## config.mk

```make
export PLATFORM = ihp-sg13g2
export DESIGN_NAME = cdc_fifo_push_arbiter
export DESIGN_NICKNAME = d
export VERILOG_FILES = /design/src/rtl/cdc_fifo_push_arbiter.sv
export SDC_FILE = /design/constraint.sdc
export NUM_CORES = 1
export LEC_CHECK = 0
export BUFFER_PORTS_ARGS = -buffer_cell sg13g2_buf_2
export CAP_MARGIN = 20
export CORE_MARGIN = 24
export CORE_UTILIZATION = 39
export DETAILED_ROUTE_END_ITERATION = 12
export PLACE_DENSITY_LB_ADDON = 0.08
export SYNTH_ARGS = -nofsm -noshare
export SYNTH_HDL_FRONTEND = slang
export SYNTH_SLANG_ARGS = --single-unit
```

## constraint.sdc

```tcl
create_clock -name clk_DA -period 1.2 [get_ports clk_DA]
set_input_delay 0.18 -clock clk_DA [delete_from_list [all_inputs] [get_ports clk_DA]]
set_output_delay 0.18 -clock clk_DA [all_outputs]
set_load 0.01 [all_outputs]
```

## src/rtl/cdc_fifo_push_arbiter.sv

```systemverilog
// Round-robin arbiter that shares the domain-A push port of one CDC FIFO
// between NumReq requesters. Each grant is a burst that ends on Last, on
// MaxBurst accepted words, or when the granted requester withdraws.
module cdc_fifo_push_arbiter #(
    parameter int unsigned NumReq    = 4,
    parameter int unsigned DataWidth = 32,
    parameter int unsigned MaxBurst  = 8
) (
    input  logic                          clk_DA,
    input  logic                          rst_n,
    input  logic [NumReq-1:0]             Req_DA,
    input  logic [NumReq*DataWidth-1:0]   Data_DA,
    input  logic [NumReq-1:0]             Last_DA,
    output logic [NumReq-1:0]             Ack_DA,
    output logic [NumReq-1:0]             Grant_DA,
    output logic                          Push_DA,
    output logic [DataWidth-1:0]          DataIn_DA,
    input  logic                          FifoFull_DA,
    output logic                          Busy_DA
);

    localparam int unsigned IdxW = (NumReq > 1) ? $clog2(NumReq) : 1;
    localparam int unsigned CntW = $clog2(MaxBurst + 1);

    typedef enum logic {
        IDLE  = 1'b0,
        BURST = 1'b1
    } stateT;

    stateT                 state, stateNxt;
    logic [IdxW-1:0]       grantIdx, grantIdxNxt;
    logic [IdxW-1:0]       lastGrant, lastGrantNxt;
    logic [NumReq-1:0]     grantNxt;
    logic [CntW-1:0]       burstCnt, burstCntNxt;
    logic                  busyNxt;

    logic                  winnerFound;
    logic [IdxW-1:0]       winnerIdx;
    logic [IdxW:0]         candIdx;
    logic                  reqG;
    logic                  accept;
    logic                  endBurst;
    logic [DataWidth-1:0]  dataSlice [NumReq];

    // Unpack the requester words so the granted one can be selected by index.
    for (genvar i = 0; i < NumReq; i++) begin : gSlice
        assign dataSlice[i] = Data_DA[i*DataWidth +: DataWidth];
    end

    // Round-robin search upward from the requester after the last winner.
    always_comb begin
        winnerFound = 1'b0;
        winnerIdx   = '0;
        candIdx     = '0;
        for (int unsigned k = 1; k <= NumReq; k++) begin
            candIdx = {1'b0, lastGrant} + (IdxW+1)'(k);
            if (candIdx >= (IdxW+1)'(NumReq)) begin
                candIdx = candIdx - (IdxW+1)'(NumReq);
            end
            if (!winnerFound && Req_DA[candIdx[IdxW-1:0]]) begin
                winnerFound = 1'b1;
                winnerIdx   = candIdx[IdxW-1:0];
            end
        end
    end

    // Push handshake for the granted requester; inactive outside BURST.
    always_comb begin
        reqG      = Req_DA[grantIdx];
        accept    = (state == BURST) && reqG && !FifoFull_DA;
        endBurst  = (state == BURST) &&
                    (!reqG || (accept && (Last_DA[grantIdx] ||
                                          burstCnt == CntW'(MaxBurst - 1))));
        Push_DA   = accept;
        Ack_DA    = accept ? Grant_DA : '0;
        DataIn_DA = dataSlice[grantIdx];
    end

    // Next-state logic: arbitrate in IDLE, count and terminate bursts in BURST.
    always_comb begin
        stateNxt     = state;
        grantIdxNxt  = grantIdx;
        lastGrantNxt = lastGrant;
        grantNxt     = Grant_DA;
        burstCntNxt  = burstCnt;
        busyNxt      = Busy_DA;
        case (state)
            IDLE: begin
                if (winnerFound) begin
                    stateNxt    = BURST;
                    busyNxt     = 1'b1;
                    grantIdxNxt = winnerIdx;
                    grantNxt    = NumReq'(1) << winnerIdx;
                    burstCntNxt = '0;
                end
            end
            BURST: begin
                if (accept) begin
                    burstCntNxt = burstCnt + CntW'(1);
                end
                if (endBurst) begin
                    stateNxt     = IDLE;
                    busyNxt      = 1'b0;
                    lastGrantNxt = grantIdx;
                    grantIdxNxt  = '0;
                    grantNxt     = '0;
                end
            end
            default: begin
                stateNxt = IDLE;
                busyNxt  = 1'b0;
                grantNxt = '0;
            end
        endcase
    end

    // State register; requester 0 has first priority out of reset.
    always_ff @(posedge clk_DA or negedge rst_n) begin
        if (!rst_n) begin
            state     <= IDLE;
            grantIdx  <= '0;
            lastGrant <= IdxW'(NumReq - 1);
            Grant_DA  <= '0;
            burstCnt  <= '0;
            Busy_DA   <= 1'b0;
        end else begin
            state     <= stateNxt;
            grantIdx  <= grantIdxNxt;
            lastGrant <= lastGrantNxt;
            Grant_DA  <= grantNxt;
            burstCnt  <= burstCntNxt;
            Busy_DA   <= busyNxt;
        end
    end

endmodule

```

Word-level counts from Yosys, hierarchy flattened. Index checks and enable logic that the tools add are counted.

Shifts and indexed selects: 1. Reductions and logical operators: 17. Equality and inequality tests: 4. Mux-type cells: 43. Add/subtract/negate cells: 9. Order comparisons: 10. Bitwise operators: 2. Div/mod/pow operators: 0. Multipliers: 0.

Operators with widths (number): $bmux 32 s2 (1); $mux 32 (2); $mux 2 (10); $mux 4 (5); $pmux 4 s2 (2); $ge 3x3->1 const B (5); $lt 2x3->1 const B (5); $mux 1 (14); $bmux 1 s2 (6); $sub 2x1->2 const B (4); $logic_and 1x1->1 (7); $add 2x2->3 const B (2); $reduce_and 2->1 (3); $logic_not 1->1 (5); $add 4x1->4 const B (1); $eq 4x3->1 const B (1); $ne 2x2->1 const B (2); $pmux 1 s2 (2); $pmux 2 s2 (1); $shl 1x2->4 const A (1); $add 2x1->3 const B (1); $add 2x3->3 const B (1); $not 2->3 (1); $logic_or 1x1->1 (2); other kinds (2) (2).

Latch bits: 0. Bits in writable memories: 0. Flip-flop bits (word level): 14. Memories kept: 0. Bits in read-only memories: 0.

Logic depth before layout (Yosys ltp). Gate-level depths: netlist (run 1).

Depth after elaboration: 18. Gate-level depth with buffers: 7.

Worst setup path after synthesis (run 1). Ideal clock, no wire load.

Kind: register to register. From: reg grantIdx[0]. To: reg lastGrant[0]. Cell stages (with the launch flop): 6. Data arrival time: 0.988 ns. Buffers on the path: 1. Required time: 1.078 ns. Slack: 0.090 ns. Clock period less this slack: 1.110 ns. Path through: dfrbpq_1 buf_8 mux2_1 a221oi_1 a21o_2 mux2_1.

Cells in the longest elaborated chain, start to end: 8. Elaborated cells on any way between the ends: 12. Those cells by class: mux: 4; reduce/logical: 8.

RTL lines: start: declaration (RTL line 31) `logic [IdxW-1:0] grantIdx, grantIdxNxt;`; start signal: assignment (RTL line 128) `grantIdx <= grantIdxNxt;`; $bmux 1 s2 (RTL line 69) `reqG = Req_DA[grantIdx];`; $mux 1 (implied by the code) (RTL line 69); $logic_and 1x1->1 (2 in series) (RTL line 70) `accept = (state == BURST) && reqG && !FifoFull_DA;`; $logic_and 1x1->1 (RTL line 72) `(!reqG || (accept && (Last_DA[grantIdx] ||`; $logic_or 1x1->1 (RTL line 72); $logic_and 1x1->1 (RTL line 71) `endBurst = (state == BURST) &&`; $reduce_and 2->1 (no line); end signal: assignment (RTL line 122) `lastGrant <= IdxW'(NumReq - 1);`; end signal: assignment (RTL line 129) `lastGrant <= lastGrantNxt;`; end: declaration (RTL line 32) `logic [IdxW-1:0] lastGrant, lastGrantNxt;`.

Parallel ways exist; a longest one is shown, timed or not. The select of a mux whose other input is x is not followed. A chain may end at the register's enable or synchronous reset.

Worst setup path in the final report (run 1).
From: reg grantIdx[0]. To: out Ack_DA[3].

Cells in the longest elaborated chain, start to end: 5.

RTL lines: $bmux 1 s2 (RTL line 69); $mux 1 (implied by the code) (RTL line 69); $logic_and 1x1->1 (2 in series) (RTL line 70); $mux 4 (RTL line 75) `Ack_DA = accept ? Grant_DA : '0;`; end: declaration (RTL line 14) `output logic [NumReq-1:0] Ack_DA,`.

Every way passes these cells. The select of a mux whose other input is x is not followed.

==> results.tsv, run 1 <==
metric	value	unit
outcome	finished, final reports clean	
antennaDiodeCount	0	
core	6670	µm²
slew_headroom	0.919	
worst_ir_drop_vdd	9.39	mV
cellPowerDensity	826	nW/µm²
synthTopCellsByArea	mux4_1 46%, dfrbpq_1 25%, and2_1 3.6%, nor2_1 3.4%, mux2_1 3.3%	
fin_setup_tns	0	ns
via_per_inst	5.50	
die_w	132	µm
ys_seq_area_frac	0.249	
worstMarginPinSlew	0.203	ns
root_buffer	buf_4	
slew_viol_final	0	
taps	0	
grtUsageTotal	0.0917	
syn_inst	131	
avgSynthCellArea	21.1	µm²
routabilityCongestion	0.665	
cts_made_buffers	3	
clk_pin_slew	0.05	ns
power_frac_comb	0.691	
ys_ff_latch	14	
die_h	132	µm
min_period_over_period	0.970	
grt_pass1_vias	1985	
crit_slowest_cell	mux4_1	
dp_hpwl	11.3	mm
gr-total-overflow	0	
wl_per_cell	37.9	µm
cts.hold.buffers_added	0	
start_util	0.414	
path_max_fanout	6	
synth_top_area_share	0.456	
layout_common_cells	179 x buf_2, 33 x mux4_1, 13 x nor2_1	
path_cells	mux4_1, and2_2, and2_1, buf_2	
cts_sinks	14	
cts_max_path_buffers	2	
syn-num-nets	270	
ios	181	
area_growth	70.9	%
fmax	0.859	GHz
path_class	flop to output pin	
post_synth_instance_area	2760	µm²
cp.required	1.02	ns
rsz0062_at_grt	true	
fin_skew	0.000883	ns
internal_power	2680	µW
hold_violations	0	
nFillCells	316	
drc	0	
p_switching	1220	µW
dieArea	17500	µm²
pwr-share-seq	0.259	
firstDrtPassIters	4	
worstSetupEndpointType	output pin	
grt_max_degree	9	
min_period	1.16	ns
tritoncts	built	
layout-drive-gt1-share	0.616	
slowest_delay	0.26	ns
drtIter0Drc	110	
vias	1805	
min_path_type	input port to asynchronous set/reset pin	
leakage	0.164	µW
wl	12.4	mm
cp.arrival	0.98	ns
yosys.cell_types.count	24	
p_clk_frac	0.050	
htreeDepth	1	
critical-path-top-delay-family	multiplexers	
drv_cap	0	
synth_top_area_cell	mux4_1	
switching_share	0.312	
layout.nets	469	
critPathLaunchType	flop	
power.total	3900	µW
antenna_found_initial	0	
mostFrequentLayoutCell	buf_2	
portBuffers	180	
row_count	21	
final-setup-viol-count	0	
yosys_warnings	1	
critPathBufInv	1	
drv_fanout	0	
grt_pass1_wl	16.9	mm
clk_latency	0.18	ns
ant_nets	0	
==> cell families (layout without fill, tap and decap cells) <==
group                  count (synthesis)  in the layout  share of synthesized area
AND/OR/NAND/NOR                       46             46                      0.141
flip-flops                            14             14                      0.249
AO/OA/AOI/OAI                         18             18                     0.0736
XOR/XNOR                               1              1                    0.00526
multiplexers                          38             38                      0.488
buffers and inverters                 14            211                     0.0427
==> synthesized netlist by cell type (all sizes together) <==
master,number
and3,1
nand2b,1
xor2,1
nor4,1
inv,5
a221oi,2
nor2b,5
nor3,1
and2,11
a21o,7
mux2,5
nand2,6
or2,2
dfrbpq,14
a21oi,4
nand4,1
nand3,4
buf,9
mux4,33
o21ai,5
nor2,13
==> routing by layer <==
layer,up-vias,wire length (µm),global-route usage
Metal1,960,-,-
Metal2,835,7050,0.237
Metal3,10,5280,0.141
Metal4,0,104,0
Metal5,-,0,0
==> metrics by stage <==
stage               setup slack [ns]  hold slack [ns]   util  instances  instance area [µm²]
floorplan                     0.0897            0.272      -        131                 2760
global placement             0.00186            0.286  0.665        317                 4440
detailed placement           -0.0279            0.306  0.665        317                 4440
CTS                         -0.00763            0.253  0.685        320                 4570
global route                 -0.0205            0.248  0.707        328                 4720
finish                        0.0362            0.253  0.707        328                 4720
==> area by class of cell <==
| class | instances | area, µm² | area share |
|---|---|---|---|
| timing repair buffer | 203 | 2000 | 0.424 |
| sequential | 14 | 689 | 0.146 |
| multi-input combinational | 103 | 1960 | 0.415 |
| clock buffer | 3 | 43.5 | 0.00923 |
| inverter | 5 | 27.2 | 0.00577 |
==> flip-flops by register name, summed over array words and instances, names as in the netlist <==
name / flops
Busy_DA: 1
Grant_DA: 4
burstCnt: 4
grantIdx: 2
lastGrant: 2
state: 1
==> power by group through the flow <==
stage / combinational [µW] / sequential [µW] / clock (µW)
floorplan: 1660 / 985 / 0
global placement: 2430 / 1000 / 0
detailed placement: 2460 / 1010 / 0
CTS: 2560 / 1010 / 198
global route: 2850 / 1030 / 217
finish: 2690 / 1010 / 195
==> path summary, 6_finish.rpt <==
kind,from,end,slack (ns),cells after the start
worst min register to register,burstCnt[3],burstCnt[3],0.32,1
max in group asynchronous,rst_n,burstCnt[3],0.67,2
worst max-delay path,grantIdx[0],Ack_DA[3],0.04,4
worst max register to register,grantIdx[0],lastGrant[0],0.07,4
min in group clk_DA,burstCnt[3],burstCnt[3],0.32,1
worst min-delay path,rst_n,Busy_DA,0.25,1
==> what timing repair did <==
item	in CTS	in global routing
cloned	0	0
pin swaps	0	3
gates resized for setup	15	6
setup buffers	0	8
endpoints found under the setup margin	33	35
(Power assumes the default switching activity.)
==> run 2, diff against run 1 <==
--- a/config.mk
+++ b/config.mk
@@ -11,5 +11,6 @@
 export CORE_UTILIZATION = 39
 export DETAILED_ROUTE_END_ITERATION = 12
-export PLACE_DENSITY_LB_ADDON = 0.08
+export MAX_ROUTING_LAYER = Metal4
+export PLACE_DENSITY = 0.83
 export SYNTH_ARGS = -nofsm -noshare
 export SYNTH_HDL_FRONTEND = slang
==> constraint.sdc (replaced) <==
create_clock -name clk_DA -period 1.2 [get_ports clk_DA]
set_input_delay 0.24 -clock clk_DA [delete_from_list [all_inputs] [get_ports clk_DA]]
set_output_delay 0.24 -clock clk_DA [all_outputs]
set_load 0.01 [all_outputs]
==> run 2 against run 1 <==
The flow now finishes with violations (setup timing). Maximum frequency fell by 3.3%. Die area did not move. Non-clock buffer count did not move. Combinational power barely moved. Clock skew barely moved. First-iteration DRC count rose by 27%. Design area rose by 0.31%. Sequential cell count did not move. Wire length rose by 1.1%. Setup slack got worse by 0.040 ns. Critical endpoint is now DataIn_DA[12].
==> results.tsv, run 2 (synthesis results as in run 1) <==
metric	value	unit
cts_made_buffers	3	
taps	0	
ant_nets	0	
dieArea	17500	µm²
antenna_found_initial	0	
slowest_delay	0.24	ns
crit_slowest_cell	dfrbpq_2	
path_class	flop to output pin	
cts_sinks	14	
p_switching	1220	µW
endpoint	DataIn_DA[12]	
dp.cells	320	
start_util	0.414	
reg2reg_depth	5	
routabilityCongestion	0.856	
slew_viol_final	0	
min_path_type	input port to asynchronous set/reset pin	
outcome	finished with violations	
min_period_over_period	1.00	
p_clk_frac	0.049	
startpoint	grantIdx[0]	
row_count	21	
core	6670	µm²
path_depth	4	
die_w	132	µm
wl	12.6	mm
cp.arrival	0.96	ns
postLayoutSetupSlackWorst	-0.00356	ns
ios	181	
power_frac_comb	0.693	
drc	0	
leakage	0.164	µW
die_h	132	µm
path_max_fanout	7	
wl_per_cell	38.3	µm
hold-worst-slack	0.309	ns
final-setup-viol-count	2	
fin_setup_tns	-0.00446	ns
fin_skew	0.000461	ns
root_buffer	buf_4	
rsz0062_at_grt	true	
cellPowerDensity	830	nW/µm²
critPathLaunchType	flop	
grtUsageTotal	0.129	
slew_headroom	0.910	
fmax	0.831	GHz
finalNonFillerCells	328	
rrSetupSlack	0.02	ns
tritoncts	built	
path_cells	buf_8, buf_16, mux4_1, buf_2	
mostFrequentLayoutCell	buf_2	
reg_top3	Grant_DA (4), burstCnt (4)	
vias	1870	
switching_share	0.310	
worstMarginPinSlew	0.226	ns
min_period	1.20	ns
drv_fanout	0	
worst_ir_drop_vdd	6.02	mV
antennaDiodeCount	0	
layout-drive-gt1-share	0.610	
grt_pass1_wl	17.2	mm
htreeDepth	1	
nFillCells	316	
failed_checks	setup timing	
pwr-share-seq	0.258	
dp_hpwl	11.5	mm
layout_common_cells	183 x buf_2, 33 x mux4_1, 13 x nor2_1	
area_growth	71.4	%
firstDrtPassIters	4	
reg2reg_to	lastGrant[0]	
critical-path-top-delay-family	buffers and inverters	
clk_pin_slew	0.05	ns
reg2reg_from	grantIdx[0]	
internal_power	2710	µW
hold_violations	0	
drtIter0Drc	140	
via_per_inst	5.70	
worstSetupEndpointType	output pin	
grt_pass1_vias	2025	
drv_cap	0	
grt_max_degree	9	
layout.nets	469	
portBuffers	180	
clk_latency	0.18	ns
dpl_worst_slack	-0.0602	ns
cp.required	0.96	ns
gr-total-overflow	0	
critPathBufInv	3	
cts_max_path_buffers	2	
==> run 2: changes by cell type in the layout (fill, tap and decap cells not counted) <==
cell	previous run	this run
buf_1	9	11
buf_2	179	183
buf_4	8	6
buf_8	10	2
buf_16	0	4
==> run 2: worst min-delay path by stage <==
| stage | from | end | slack [ns] | depth (start not counted) |
|---|---|---|---|---|
| floorplan | burstCnt[3] | burstCnt[3] | 0.27 | 1 |
| global route | rst_n | grantIdx[1] | 0.31 | 1 |
| finish | rst_n | grantIdx[0] | 0.31 | 1 |
| CTS | rst_n | burstCnt[3] | 0.31 | 1 |
| global placement | burstCnt[3] | burstCnt[3] | 0.29 | 1 |
| detailed placement | burstCnt[3] | burstCnt[3] | 0.31 | 1 |
==> run 2: cell type report <==
| cell class | count | area [µm²] | area share |
|---|---|---|---|
| multi-input cells | 103 | 1960 | 0.414 |
| flip-flops and latches | 14 | 689 | 0.146 |
| repair buffers | 203 | 2010 | 0.425 |
| inverters | 5 | 27.2 | 0.00575 |
| clock buffers | 3 | 43.5 | 0.00921 |
==> run 2: stage by stage <==
step	power (µW)	util	cell area, µm²
after floorplan	2640	-	2760
after global placement	3450	0.670	4470
after detailed placement	3490	0.670	4470
after CTS	3850	0.698	4650
after global routing	4120	0.709	4730
final	3920	0.709	4730
==> run 2: what timing repair did <==
action	in CTS	in global routing
hold buffers	0	0
setup buffers	4	1
hold endpoints to repair	0	0
gates resized for setup	17	5
pin swaps	2	3
setup endpoints to repair	37	36
==> run 2: worst register-to-register path, delay by kind of cell (launching register included) <==
kind,cells,stage delay [ns]
buffers and inverters,1,0.10
AOI/OAI and AO/OA,2,0.41
DFF,1,0.24
muxes,2,0.32
==> run 2: power groups by stage <==
| stage | sequential, µW | clock [µW] | combinational (µW) |
|---|---|---|---|
| 2_1_floorplan | 985 | 0 | 1660 |
| 3_3_place_gp | 1010 | 0 | 2440 |
| 3_5_place_dp | 1010 | 0 | 2480 |
| 4_1_cts | 1010 | 195 | 2640 |
| 5_1_grt | 1030 | 209 | 2880 |
| 6_report | 1010 | 192 | 2720 |
==> run 2: per-layer routing <==
metal	track usage	wire length (µm)	vias to the layer above
Metal2	0.223	6340	856
Metal5	-	0	-
Metal1	-	-	960
Metal4	0.00551	381	0
Metal3	0.152	5840	54
==> run 3, diff against run 2 <==
Settings changed: REMOVE_ABC_BUFFERS set to 1.
==> run 3 against run 2 <==
Critical path type unchanged. Clock skew about the same. Critical path depth did not move. The run now ends clean. Cell count up 3.0%. Maximum frequency is 1.4% higher. Register-to-register slack about the same. Critical endpoint is now Ack_DA[1]. Via count is 0.96% higher. Core utilization increased by 2.4 points. Count of clock-buffer cells in the layout unchanged. Sequential share of layout area is 0.52 points lower. Sequential power barely moved. Die area is the same.
==> results.tsv, run 3 (synthesis results as in run 1) <==
metric	value	unit
vias	1888	
startpoint	grantIdx[0]	
layout_common_cells	185 x buf_2, 33 x mux4_1, 13 x dfrbpq_1, 13 x nor2_1, 13 x buf_1	
wl	12.7	mm
die_w	132	µm
hold-worst-slack	0.296	ns
utilization	0.734	
row_count	21	
drt-metal2-wl	7.67	mm
wl_per_cell	37.5	µm
ant_nets	0	
slew_viol_final	0	
path_max_fanout	6	
clk_pin_slew	0.05	ns
clk_latency	0.18	ns
drtIter0Drc	95	
antenna_found_initial	0	
path_class	flop to output pin	
min_period	1.19	ns
taps	0	
start_util	0.414	
hold_violations	0	
cts.hold.buffers_added	0	
critPathLaunchType	flop	
reg_top3	Grant_DA (4), burstCnt (4)	
area_growth	77.3	%
gr-total-overflow	0	
core	6670	µm²
via_per_inst	5.59	
route.metal4.wl	166	µm
dpl_worst_slack	0.00387	ns
drv_cap	0	
outcome	finished, final reports clean	
min_path_type	input port to asynchronous set/reset pin	
cp.arrival	0.95	ns
layout-drive-gt1-share	0.615	
grt_max_degree	9	
dp_hpwl	11.4	mm
cellPowerDensity	843	nW/µm²
rsz0062_at_grt	true	
wl_metal3	4.85	mm
worstSetupEndpointType	output pin	
cts_max_path_buffers	2	
slew_headroom	0.920	
dpl_cell_area	4520	µm²
final-setup-viol-count	0	
routabilityCongestion	0.787	
mostFrequentLayoutCell	buf_2	
leakage	0.159	µW
grt_pass1_wl	17.4	mm
layout.nets	479	
drv_fanout	0	
cts_made_buffers	3	
dieArea	17500	µm²
postLayoutSetupSlackWorst	0.0131	ns
tritoncts	built	
reg2reg_from	grantIdx[0]	
power.total	4130	µW
cts_sinks	14	
min_period_over_period	0.989	
root_buffer	buf_4	
grtUsageTotal	0.130	
fin_skew	0.000364	ns
worst_ir_drop_vdd	6.26	mV
htreeDepth	1	
nFillCells	296	
portBuffers	180	
fmax	0.843	GHz
cp.required	0.96	ns
drc	0	
fin_area	4890	µm²
worstMarginPinSlew	0.202	ns
firstDrtPassIters	4	
grt_pass1_vias	1988	
antennaDiodeCount	0	
ios	181	
die_h	132	µm
-- run 3: worst paths after layout --
path / to / slack (ns) / cells past startpoint
worst min-delay path: Grant_DA[1] / 0.30 / 1
min in group clk_DA: burstCnt[3] / 0.30 / 1
worst max-delay path: Ack_DA[1] / 0.01 / 4
worst max register to register: lastGrant[0] / 0.03 / 6
worst min register to register: burstCnt[3] / 0.30 / 1
max in group asynchronous: lastGrant[0] / 0.69 / 2
-- run 3: routing by layer --
layer,part of all wire,GRT usage,up-vias
Metal1,-,-,982
Metal2,0.60,0.263,874
Metal3,0.38,0.128,32
Metal4,0.013,0,0
Metal5,0,-,-
-- run 3: stage by stage --
step	instances	setup TNS (ns)
floorplan	122	-36.39
global placement	323	0
detailed placement	323	0
CTS	336	-0.00432
global route	338	-0.319
finish	338	0
-- run 3: critical path, cell delays in order (launching register included) --
cell      delay (ns)
dfrbpq_2        0.24
mux4_1          0.24
and2_2          0.12
and2_1          0.08
buf_2           0.08
-- run 3: report_power, final --
part	internal, µW	switching [µW]	total, µW
clock	92.6	102	195
sequential	888	116	1000
combinational	1870	1060	2930
total	2850	1280	4130
-- run 3: layout make-up --
type,count,area (µm²),share of cell area
timing repair buffer,213,2170,0.444
multi-input combinational,103,1960,0.401
sequential,14,688,0.141
clock buffer,3,43.5,0.00890
inverter,5,27.2,0.00556
-- run 3: repair_timing --
action	in CTS	in global routing
setup buffers	10	3
cloned	0	0
gates resized for setup	14	13
pin swaps	6	5
setup endpoints to repair	37	48
